===== src/rtl/pe_row_feeder_pkg.sv =====
// rtl/pe_row_feeder_pkg.sv - shared state encoding and row parameters for pe_row_feeder
package pe_row_feeder_pkg;

  typedef enum logic [2:0] {
    IDLE,
    LOAD_WGT,
    WGT_SETTLE,
    STREAM,
    DRAIN,
    DONE
  } state_t;

  localparam int DEF_WEIGHT_WIDTH = 8;
  localparam int DEF_IFM_WIDTH    = 8;
  localparam int DEF_KERNEL_SIZE  = 3;
  localparam int DEF_IFM_LEN      = 16;
  localparam int DEF_PIPE_LAT     = 4;
  localparam int DEF_CNT_WIDTH    = 5;

  // Valid (fully overlapped) convolution outputs per row.
  function automatic int write_count(input int ifm_len, input int kernel_size);
    return ifm_len - kernel_size + 1;
  endfunction

endpackage


===== src/rtl/pe_row_feeder_qual_shift.sv =====
// rtl/pe_row_feeder_qual_shift.sv - enable-gated shift register tracking which advances carry complete psums
module qual_shift #(
  parameter int DEPTH = 4
) (
  input  logic clk,
  input  logic rst,
  input  logic clr,
  input  logic en,
  input  logic din,
  output logic dout
);

  logic [DEPTH-1:0] sr;

  always_ff @(posedge clk) begin
    if (rst || clr) begin
      sr <= '0;
    end else if (en) begin
      for (int i = DEPTH - 1; i > 0; i--) begin
        sr[i] <= sr[i-1];
      end
      sr[0] <= din;
    end
  end

  assign dout = sr[DEPTH-1];

endmodule


===== src/rtl/pe_row_feeder.sv =====
// rtl/pe_row_feeder.sv - sequencer feeding kernel and IFM pixels to a 1-D convolution PE row
module pe_row_feeder
  import pe_row_feeder_pkg::*;
#(
  parameter int WEIGHT_WIDTH = DEF_WEIGHT_WIDTH,
  parameter int IFM_WIDTH    = DEF_IFM_WIDTH,
  parameter int KERNEL_SIZE  = DEF_KERNEL_SIZE,
  parameter int IFM_LEN      = DEF_IFM_LEN,
  parameter int PIPE_LAT     = DEF_PIPE_LAT,
  parameter int CNT_WIDTH    = DEF_CNT_WIDTH
) (
  input  logic                              clk,
  input  logic                              rst,
  input  logic                              start,
  output logic                              busy,
  output logic                              done,
  input  logic                              wgt_valid,
  output logic                              wgt_ready,
  input  logic [KERNEL_SIZE*WEIGHT_WIDTH-1:0] wgt_data,
  input  logic                              ifm_valid,
  output logic                              ifm_ready,
  input  logic [IFM_WIDTH-1:0]              ifm_data,
  output logic                              set_wgt,
  output logic [KERNEL_SIZE*WEIGHT_WIDTH-1:0] wgt,
  output logic                              set_ifm,
  output logic [IFM_WIDTH-1:0]              ifm,
  output logic                              set_reg,
  output logic                              wr_en
);

  localparam int DW = $clog2(PIPE_LAT + 1);

  state_t               state, state_nxt;
  logic [CNT_WIDTH-1:0] cnt;
  logic [DW-1:0]        drain_cnt;
  logic                 wgt_hs, ifm_hs, advance, row_start;
  logic                 qual_in, qual_out;

  assign busy      = (state != IDLE);
  assign wgt_ready = (state == LOAD_WGT);
  assign ifm_ready = (state == STREAM) && (cnt < CNT_WIDTH'(IFM_LEN));
  assign wgt_hs    = wgt_valid & wgt_ready;
  assign ifm_hs    = ifm_valid & ifm_ready;
  assign row_start = (state == IDLE) && start;

  // The PE row only moves on an advance, so a bubble freezes the whole psum chain.
  assign advance   = ((state == STREAM) && ifm_hs) || (state == DRAIN);
  assign qual_in   = (state == STREAM) && (cnt >= CNT_WIDTH'(KERNEL_SIZE - 1));

  always_ff @(posedge clk) begin
    if (rst) begin
      state <= IDLE;
    end else begin
      state <= state_nxt;
    end
  end

  always_comb begin
    state_nxt = state;
    case (state)
      IDLE:       if (start) state_nxt = LOAD_WGT;
      LOAD_WGT:   if (wgt_hs) state_nxt = WGT_SETTLE;
      WGT_SETTLE: state_nxt = STREAM;
      STREAM:     if (ifm_hs && (cnt == CNT_WIDTH'(IFM_LEN - 1))) state_nxt = DRAIN;
      DRAIN:      if (drain_cnt == DW'(PIPE_LAT - 1)) state_nxt = DONE;
      DONE:       state_nxt = IDLE;
      default:    state_nxt = IDLE;
    endcase
  end

  always_ff @(posedge clk) begin
    if (rst) begin
      cnt       <= '0;
      drain_cnt <= '0;
    end else begin
      if (row_start) begin
        cnt <= '0;
      end else if (ifm_hs) begin
        cnt <= cnt + CNT_WIDTH'(1);
      end
      if (state == DRAIN) begin
        drain_cnt <= drain_cnt + DW'(1);
      end else begin
        drain_cnt <= '0;
      end
    end
  end

  qual_shift #(
    .DEPTH (PIPE_LAT)
  ) u_qual_shift (
    .clk  (clk),
    .rst  (rst),
    .clr  (row_start),
    .en   (advance),
    .din  (qual_in),
    .dout (qual_out)
  );

  always_ff @(posedge clk) begin
    if (rst) begin
      set_wgt <= 1'b0;
      wgt     <= '0;
      set_ifm <= 1'b0;
      ifm     <= '0;
      set_reg <= 1'b0;
      wr_en   <= 1'b0;
      done    <= 1'b0;
    end else begin
      set_wgt <= wgt_hs;
      if (wgt_hs) begin
        wgt <= wgt_data;
      end
      set_reg <= advance;
      set_ifm <= advance;
      wr_en   <= advance & qual_out;
      // Drain advances push zero pixels through so the tail psums complete.
      if (advance) begin
        ifm <= (state == STREAM) ? ifm_data : '0;
      end
      done    <= (state == DONE);
    end
  end

endmodule


===== config.mk =====
export PLATFORM = asap7
export DESIGN_NAME = pe_row_feeder
export DESIGN_NICKNAME = d
export VERILOG_FILES = /design/src/rtl/pe_row_feeder_pkg.sv /design/src/rtl/pe_row_feeder_qual_shift.sv /design/src/rtl/pe_row_feeder.sv
export SDC_FILE = /design/constraint.sdc
export NUM_CORES = 1
export LEC_CHECK = 0
export BUFFER_PORTS_ARGS = -buffer_cell BUFx2_ASAP7_75t_R
export CAP_MARGIN = 20
export CORE_ASPECT_RATIO = 0.8
export CORE_MARGIN = 1
export CORE_UTILIZATION = 55
export CORNER = TC
export DETAILED_ROUTE_END_ITERATION = 12
export PLACE_DENSITY = 0.85
export SYNTH_ARGS = -nofsm -noshare
export SYNTH_HDL_FRONTEND = slang
export SYNTH_SLANG_ARGS = --single-unit

===== constraint.sdc =====
# times in ps, capacitances in fF
create_clock -name clk -period 430 [get_ports clk]
set_clock_uncertainty 5 [all_clocks]
set_input_delay 43 -clock clk [delete_from_list [all_inputs] [get_ports clk]]
set_output_delay 43 -clock clk [all_outputs]
set_load 0.5 [all_outputs]

Yosys cells after proc, flatten, opt, wreduce, memory -nomap -nowiden
Index checks and enable logic that the tools add are counted.

word-level totals
  word-level logic and storage cells = 47
  output and inout bits = 40
  bits of input ports = 37
  register bits = 51

operators by class
  eq/ne operators = 11
  bitwise gates (word level) = 4
  $lt $le $gt $ge = 2
  $add $sub $neg = 2
  muxes and demuxes = 6
  reduce and logical (&&, ||, !) cells = 12

operators by type and width
  operator               count
  $pmux W3 S5            1
  $mux W3                4
  $eq A3 B2 Y1 const B   3
  $mux W8                1
  $eq A3 B3 Y1 const B   2
  $ne A2 B1 Y1 const B   3
  $add A5 B1 Y5 const B  1
  $eq A5 B4 Y1 const B   1
  $ge A5 B2 Y1 const B   1
  $logic_and A1 B1 Y1    5
  $lt A5 B5 Y1 const B   1
  $reduce_and A4 Y1      1
  $reduce_or A2 Y1       2
  $add A3 B1 Y3 const B  1
  $and A1 B1 Y1          3
  $eq A3 B1 Y1 const B   1
  $logic_not A3 Y1       1
  $reduce_bool A3 Y1     1
  $logic_or A1 B1 Y1     2
  $ne A2 B2 Y1 const B   1
  $not A1 Y1             1

Logic depth before layout (Yosys ltp)
Gate-level depths: netlist of run 1.

  depth after elaboration = 6
  depth in mapped cells = 6
  depth with buffers taken out = 4

Hierarchy
A second synthesis of run 1 with hierarchy kept.

unflattened totals
  cell total of the unflattened synthesis = 229
  area, all modules = 30.691 um^2

by module, submodules not included
  module         cells each  area each (um^2)  sequential area each (um^2)  instances
  pe_row_feeder  211         28.271            13.705                       1
  qual_shift     18          2.420             1.166                        1

Least setup slack after synthesis of run 1
No wires, ideal clock.

  kind = reg-to-reg
  from = register cnt[4]
  to = register cnt[1]
  data required time = 407.5 ps
  library setup time = 17.5 ps
  arrival = 211.0 ps
  path buffers = 1
  setup slack = 196.5 ps
  cell stages (with the launch flop) = 6
  clock period less this slack = 233.5 ps
  cell sequence = DFFHQNx1 -> NAND2x1 -> OR5x1 -> BUFx2 -> XOR2x2 -> AND2x2

on the way
  cells in the longest elaborated chain, start to end = 3

RTL lines
  what                    line                 text
  from (decl)             pe_row_feeder.sv:34  logic [CNT_WIDTH-1:0] cnt;
  from (signal assigned)  pe_row_feeder.sv:79  cnt <= cnt + CNT_WIDTH'(1);
  $lt A5 B5 Y1            pe_row_feeder.sv:41  assign ifm_ready = (state == STREAM) && (cnt < CNT_WIDTH'(IFM_LEN));
  $logic_and A1 B1 Y1     pe_row_feeder.sv:41
  $and A1 B1 Y1           pe_row_feeder.sv:43  assign ifm_hs = ifm_valid & ifm_ready;

No other way between the ends.
A chain may end at the register's enable or synchronous reset.

Worst setup path after layout of run 1
  from = register state[2]
  to = register wgt[7]

on the way
  cells in the longest elaborated chain, start to end = 2

RTL lines
  what                    line                  text
  from (decl)             pe_row_feeder.sv:33   state_t state, state_nxt;
  from (signal assigned)  pe_row_feeder.sv:54   state <= state_nxt;
  $eq A3 B1 Y1            pe_row_feeder.sv:40   assign wgt_ready = (state == LOAD_WGT);
  $and A1 B1 Y1           pe_row_feeder.sv:42   assign wgt_hs = wgt_valid & wgt_ready;
  to (signal assigned)    pe_row_feeder.sv:112  wgt <= wgt_data;
  to (decl)               pe_row_feeder.sv:24   output logic [KERNEL_SIZE*WEIGHT_WIDTH-1:0] wgt,

No other way between the ends.

==> summary.md, run 1 <==
| Metric | Value |
|---|---|
| Status | `finished, final reports clean` |
| Reg with most FFs | `wgt` |
| # IOs | `slightly below 80` |
| Post-route minimum period | `326.7 ps` |
| Tightest Pin Transition | `155.0 ps` |
| Max-slew violations | `0` |
| Worst Hold Margin | `4.862 ps` |
| Sequential power share | `52.0%` |
| CP endpoint kind | `flop` |
| Net Switching | `0.08158 mW` |
| Number of fill cells | `288` |
| Final-report setup violation count | `0` |
| Placed inst area | `36.35 µm²` |
| CTS tree | `built` |
| Largest register FFs | `24` |
| M2 WL | `215 µm` |
| Crit path depth | `5` |
| Top cells by area, synth | `DFFHQNx1 (49%), OA211x2 (9.9%), NAND2x1 (8.3%)` |
| Lkg Pwr | `34.66 nW` |
| Sequential cell area | `~15 µm²` |
| Synth area leader | `DFFHQNx1` |
| RSZ-0062 raised after global routing | `no` |
| Max Clk Rate | `slightly above 3000 MHz` |
| Die width | `between 10 and 15 µm` |
| Peak VDD IR | `2.116 mV` |
| Core Region | `53.89 µm²` |
| Rel. slew slack | `roughly half` |
| Root Driver | `BUFx2` |
| Critical path's top delay family | `flip-flops` |
| Crit path buffers/inverters | `2` |
| TritonRoute pass-1 iters | `4` |
| Layout cell share with drive strength beyond 1 | `between 40% and 50%` |
| Top_reg_cell synth | `DFFHQNx1` |
| M3 WL | `250 µm` |
| Syn avg cell area | `0.1355 µm²` |
| Yosys Warn Count | `1` |
| M4 routed WL | `~55 µm` |
| Fin crit share | `75.98%` |
| Vias in the first global route | `2,229` |
| CTS max path bufs | `2` |
| # rows | `24` |
| H-tree depth | `2` |
| Pint | `0.2370 mW` |
| Crit-path max FO | `49` |
| FF-to-FF path depth | `5` |
| Detail Route Antenna Nets | `0` |
| CP peak stage delay | `97 ps` |
| Worst-path clk slew | `46 ps` |
| Antenna Cells | `0` |
| Cell variety after synth | `27` |
| Via density | `6.337` |
| Detailed-route wire length | `~570 µm` |
| DRT iter0 DRCs | `88` |
| Startpoint Class | `flop` |
| Hold path cells | `2` |
| Initial Utilization | `between 50 and 60%` |
| Synth top area share | `48.55%` |
| Critical Path RT | `470 ps` |
| GRT overflow | `0` |
| Arrival time worst endpoint | `367 ps` |
| GPL Wtd Cong | `0.5156` |
| Post-route cell area | `38.37 µm²` |
| Share of total power in combinational logic | `19.4%` |
| Largest net degree at the start of global routing | `50` |
| Critical path class | `flop to flop` |
| Post-detail-place hpwl | `413 µm` |
| Cells along the critical path | `INVx1, OR4x1, BUFx3, NAND2x1, OA211x2` |
| Area Growth Syn to Fin | `25.27%` |
| Synth Instances | `226` |
| Syn Std Cell Area | `a little over 30 µm²` |
| Power per Cell Area | `8303 nW/µm²` |
| Synth cell count leaders | `DFFHQNx1 (51), INVx1 (44), NAND2x1 (29), OA211x2 (26), AND3x1 (11)` |
| Vias | `2,275` |
| DIE AREA | `around 90 µm²` |
| WL/cell | `1.591 µm` |
| Final hold vios | `0` |
| Clock Power Share | `between 20% and 30%` |
| Setup_tns | `0 ps` |
| Syn Nets | `263` |
| DRC | `0` |
| Critical-path top delay cell | `DFFHQNx1` |
| Final Total Pwr | `0.3186 mW` |
| # port buffers | `76` |
| Net Sw Frac | `25.60%` |
| Area of the multi-input gates | `12.35 µm²` |
| First-pass GRT wire length | `around 940 µm` |
| Die Y | `8.674 µm` |
| Top Registers | `wgt x24, ifm x8, cnt x5` |
| Nets | `347` |
| Total Routing Usage GR | `between 7 and 8%` |
| CTS Buf Count | `5` |
| Post-synthesis sequential area ratio | `about half` |
| #FFs+latches synth | `51` |
| Clock Latency Late Sink | `~57 ps` |
| Ys async rst share | `0%` |
| Most common cell in the netlist | `DFFHQNx1` |
| Sink Count | `just over 50` |
| Hold crit path type | `input pin to flop` |
| Max cap viols | `0` |
final timing paths:
path                       from                 end  slack (ps)
max                    state[2]              wgt[7]         103
min                 wgt_data[5]              wgt[5]           5
max reg2reg            state[2]              wgt[7]         103
min reg2reg  u_qual_shift.sr[1]  u_qual_shift.sr[2]          50
worst reg2reg max path: cells and delay by family (launching register included):
kind / cells / stage delay (ps)
AND/OR/NAND/NOR: 2 / 89
AO/OA/AOI/OAI: 1 / 31
flip-flops: 1 / 97
buffers and inverters: 2 / 93
metrics by stage:
| stage | worst slack (ps) | util [%] | cells |
|---|---|---|---|
| after CTS | 112.0 | 70.67 | 355 |
| final | 103.3 | 71.21 | 359 |
| after global placement | 121.9 | 67.45 | 338 |
| after detailed placement | 116.8 | 67.45 | 338 |
| after floorplan | 196.5 | - | 226 |
| after global routing | 92.96 | 71.21 | 359 |
cell usage in the layout (no fill, tap or decap), types with 3 or more instances in the layout:
cell type  instances
OR4x1              4
AO32x1             8
OR3x1              7
NAND2x1           29
AND2x2             3
NOR2x1             3
BUFx2             95
OA211x2           26
AND4x1             5
AND3x1            11
INVx1             44
OA21x2             3
DFFHQNx1          51
OAI21x1            3
per-layer routing:
layer	global-route usage, %	vias up	share of wire [%]
M1	-	920	-
M2	16.34	1178	38
M3	14.09	127	44
M4	3.768	50	9.6
M5	5.382	0	8.8
M6	0	0	0
M7	0	-	0
cell families after synthesis:
group,Yosys count,synth area share [%]
and+or+nand+nor,68,21.47
buffers and inverters,59,11.14
DFF,51,48.55
AOI/OAI and AO/OA,45,17.28
xor gates and xnor gates,3,1.571
timing repair:
item | in CTS | in global routing
hold endpoints to repair | 10 | 4
setup endpoints to repair | 0 | 0
resized for setup | 0 | 0
setup buffers | 0 | 0
hold buffers | 9 | 4
power groups by stage:
stage / Combinational (mW) / Clock (mW) / Sequential (mW)
CTS: 0.0615 / 0.0917 / 0.166
finish: 0.0619 / 0.0910 / 0.166
detailed placement: 0.0599 / 0 / 0.172
floorplan: 0.0484 / 0 / 0.168
global route: 0.0656 / 0.0954 / 0.166
global placement: 0.0590 / 0 / 0.172
area by class of cell:
| type | instances | area share [%] |
|---|---|---|
| multi-input cells | 116 | 32.18 |
| inverters | 45 | 5.243 |
| flip-flops and latches | 51 | 38.75 |
| clock buffers | 8 | 2.812 |
| repair buffers | 91 | 17.36 |
| well taps | 48 | 3.647 |
Power figures use the tool's default switching activity.
==> inputs of run 2 (changes only) <==
CORE_UTILIZATION = 46   (was 55)
PLACE_DENSITY = 0.77   (was 0.85)
clock period = 290 ps   (was 430 ps; I/O delays follow)
==> run 2 against run 1 <==
  * Worst setup slack got worse by 69 ps
  * Cell count rose by 9.7%
  * Total power rose by 45%
  * Global-route usage fell by 0.60 points
  * Combinational power rose by 70%
  * Critical path depth fell by 1
  * Die area rose by 15%
  * Routed wire length rose by 3.2%
==> summary.md, run 2 (synthesis gave the netlist of run 1 again) <==
| Metric | Value |
|---|---|
| Status | `finished, final reports clean (unchanged)` |
| Vias in the first global route | `2,385 (was 2,229)` |
| # IOs | `77 (unchanged)` |
| Die width | `11.12 µm (was 10.34 µm)` |
| Antenna Cells | `0 (unchanged)` |
| Post-detail-place hpwl | `425.9 µm (was 413 µm)` |
| Area Growth Syn to Fin | `32.98% (was 25.27%)` |
| GPL Wtd Cong | `0.5261 (was 0.5156)` |
| Die Y | `9.298 µm (was 8.674 µm)` |
| M3 WL | `264 µm (was 250 µm)` |
| Share of total power in combinational logic | `22.8% (was 19.4%)` |
| Area of the multi-input gates | `12.35 µm² (unchanged)` |
| Critical path class | `flop to primary output (was flop to flop)` |
| Lkg Pwr | `37.00 nW (was 34.66 nW)` |
| M2 WL | `220 µm (was 215 µm)` |
| CP peak stage delay | `74 ps (was 97 ps)` |
| Top Registers | `wgt x24, ifm x8, cnt x5 (unchanged)` |
| CP endpoint kind | `primary output (was flop)` |
| Startpoint Class | `flop (unchanged)` |
| Post-route minimum period | `255.7 ps` |
| # port buffers | `76 (unchanged)` |
| WL/cell | `1.495 µm (was 1.591 µm)` |
| Pint | `0.3412 mW (was 0.2370 mW)` |
| Clock Power Share | `24.8% (was 28.6%)` |
| Nets | `380 (was 347)` |
| Setup_tns | `0 ps (unchanged)` |
| Core Region | `63.69 µm² (was 53.89 µm²)` |
| Tightest Pin Transition | `80.47 ps (was 155.0 ps)` |
| Final Total Pwr | `0.4615 mW (was 0.3186 mW)` |
| Largest net degree at the start of global routing | `50 (unchanged)` |
| Most frequent cells in the layout | `BUFx2 (123), DFFHQNx1 (51), INVx1 (44) (was BUFx2 (95), DFFHQNx1 (51), INVx1 (44))` |
| Largest register FFs | `24 (unchanged)` |
| CTS max path bufs | `2 (unchanged)` |
| Final hold vios | `0 (unchanged)` |
| Via density | `5.871 (was 6.337)` |
| TritonRoute pass-1 iters | `2 (was 4)` |
| CTS tree | `built (unchanged)` |
| Placement Setup Slack | `38.76 ps (was 116.8 ps)` |
| Root Driver | `BUFx2 (unchanged)` |
| Peak VDD IR | `3.673 mV (was 2.116 mV)` |
| Power per Cell Area | `11,330 nW/µm² (was 8303 nW/µm²)` |
| H-tree depth | `2 (unchanged)` |
| Crit-path max FO | `8 (was 49)` |
| Detailed-route wire length | `589 µm (was 571 µm)` |
| Number of fill cells | `330 (was 288)` |
| Max Clk Rate | `3910 MHz` |
| Critical Path RT | `256 ps (was 470 ps)` |
| Net Sw Frac | `26.06% (was 25.60%)` |
| Net Switching | `0.1203 mW (was 0.08158 mW)` |
| Layout cell share with drive strength beyond 1 | `50.00% (was 45.02%)` |
| Sequential power share | `52.3% (was 52.0%)` |
| Clock Latency Late Sink | `56 ps (was 57 ps)` |
| Most common cell after layout, fill and taps aside | `BUFx2 (unchanged)` |
| DRT iter0 DRCs | `32 (was 88)` |
| Total Routing Usage GR | `7.376% (was 7.981%)` |
| Max cap viols | `0 (unchanged)` |
| Sequential cell area | `14.87 µm² (unchanged)` |
| Rel. slew slack | `74.85% (was 51.57%)` |
| First-pass GRT wire length | `996 µm (was 937 µm)` |
| Detail Route Antenna Nets | `0 (unchanged)` |
| DIE AREA | `103.4 µm² (was 89.72 µm²)` |
| Hold crit path type | `input pin to flop (unchanged)` |
| DRC | `0 (unchanged)` |
| Worst Hold Margin | `4.786 ps (was 4.862 ps)` |
| Fin crit share | `approximately 88%` |
| Reg with most FFs | `wgt (unchanged)` |
| Initial Utilization | `48.10% (was 56.85%)` |
| Worst-path clk slew | `42 ps (was 46 ps)` |
| Sink Count | `51 (unchanged)` |
| Vias | `2,313 (was 2,275)` |
| Max-slew violations | `0 (unchanged)` |
| Cells along the critical path | `BUFx3, AND3x1, INVx1, BUFx2 (was INVx1, OR4x1, BUFx3, NAND2x1, OA211x2)` |
| GRT overflow | `0 (unchanged)` |
| # rows | `26 (was 24)` |
| Arrival time worst endpoint | `222 ps (was 367 ps)` |
| CTS Buf Count | `5 (unchanged)` |
| M4 routed WL | `58 µm (was 55 µm)` |
| Final worst setup slack | `34.27 ps (was 103.3 ps)` |
| Critical-path top delay cell | `DFFHQNx1 (unchanged)` |
| Final-report setup violation count | `0 (unchanged)` |
| RSZ-0062 raised after global routing | `no (unchanged)` |
run 2: cell types whose count changed in the layout (fill, tap and decap cells not counted), sizes merged:
cell,delta
BUF,+31
run 2: final timing paths:
| path | end | slack [ps] | depth (start not counted) | startpoint |
|---|---|---|---|---|
| max | busy | 34 | 4 | state[1] |
| min | done | 5 | 4 | rst |
| max reg2reg | cnt[1] | 38 | 4 | state[1] |
| min reg2reg | u_qual_shift.sr[2] | 51 | 1 | u_qual_shift.sr[1] |
run 2: power by group through the flow:
stage	Clock [mW]	Combinational [mW]	Sequential [mW]
floorplan	0	0.0718	0.249
global placement	0	0.0952	0.251
detailed placement	0	0.0964	0.251
CTS	0.116	0.106	0.242
global route	0.120	0.112	0.242
finish	0.115	0.105	0.242
run 2: stage by stage:
| stage | instance area (µm²) | cells | util (%) |
|---|---|---|---|
| CTS | 40.74 | 394 | 63.97 |
| finish | 40.74 | 394 | 63.97 |
| global placement | 36.87 | 346 | 57.90 |
| global route | 40.74 | 394 | 63.97 |
| detailed placement | 36.87 | 346 | 57.90 |
| floorplan | 30.63 | 226 | - |
run 2: repair_timing:
| action | in CTS | in global routing |
|---|---|---|
| resized for setup | 0 | 0 |
| hold buffers | 42 | 0 |
| endpoints found under the hold margin | 35 | 0 |
| setup buffers | 0 | 0 |
run 2: worst max-delay path: cells and delay by family (launching register included):
family / cells / cell delay [ps]
buf+inv: 3 / 61
simple gates: 1 / 30
flops: 1 / 74
run 2: area by class of cell:
type	instances	area share, %
flip-flops and latches	51	36.51
repair buffers	124	22.55
clock buffers	6	1.969
inverters	45	4.939
multi-input cells	116	30.32
well taps	52	3.722
run 2: routing by layer:
metal | vias to the layer above | share of wire (%) | track usage (%)
M7 | - | 0 | 0
M6 | 0 | 0 | 0
M5 | 0 | 7.8 | 4.222
M4 | 50 | 9.8 | 3.427
M3 | 122 | 45 | 13.56
M2 | 1157 | 37 | 15.13
M1 | 984 | - | -
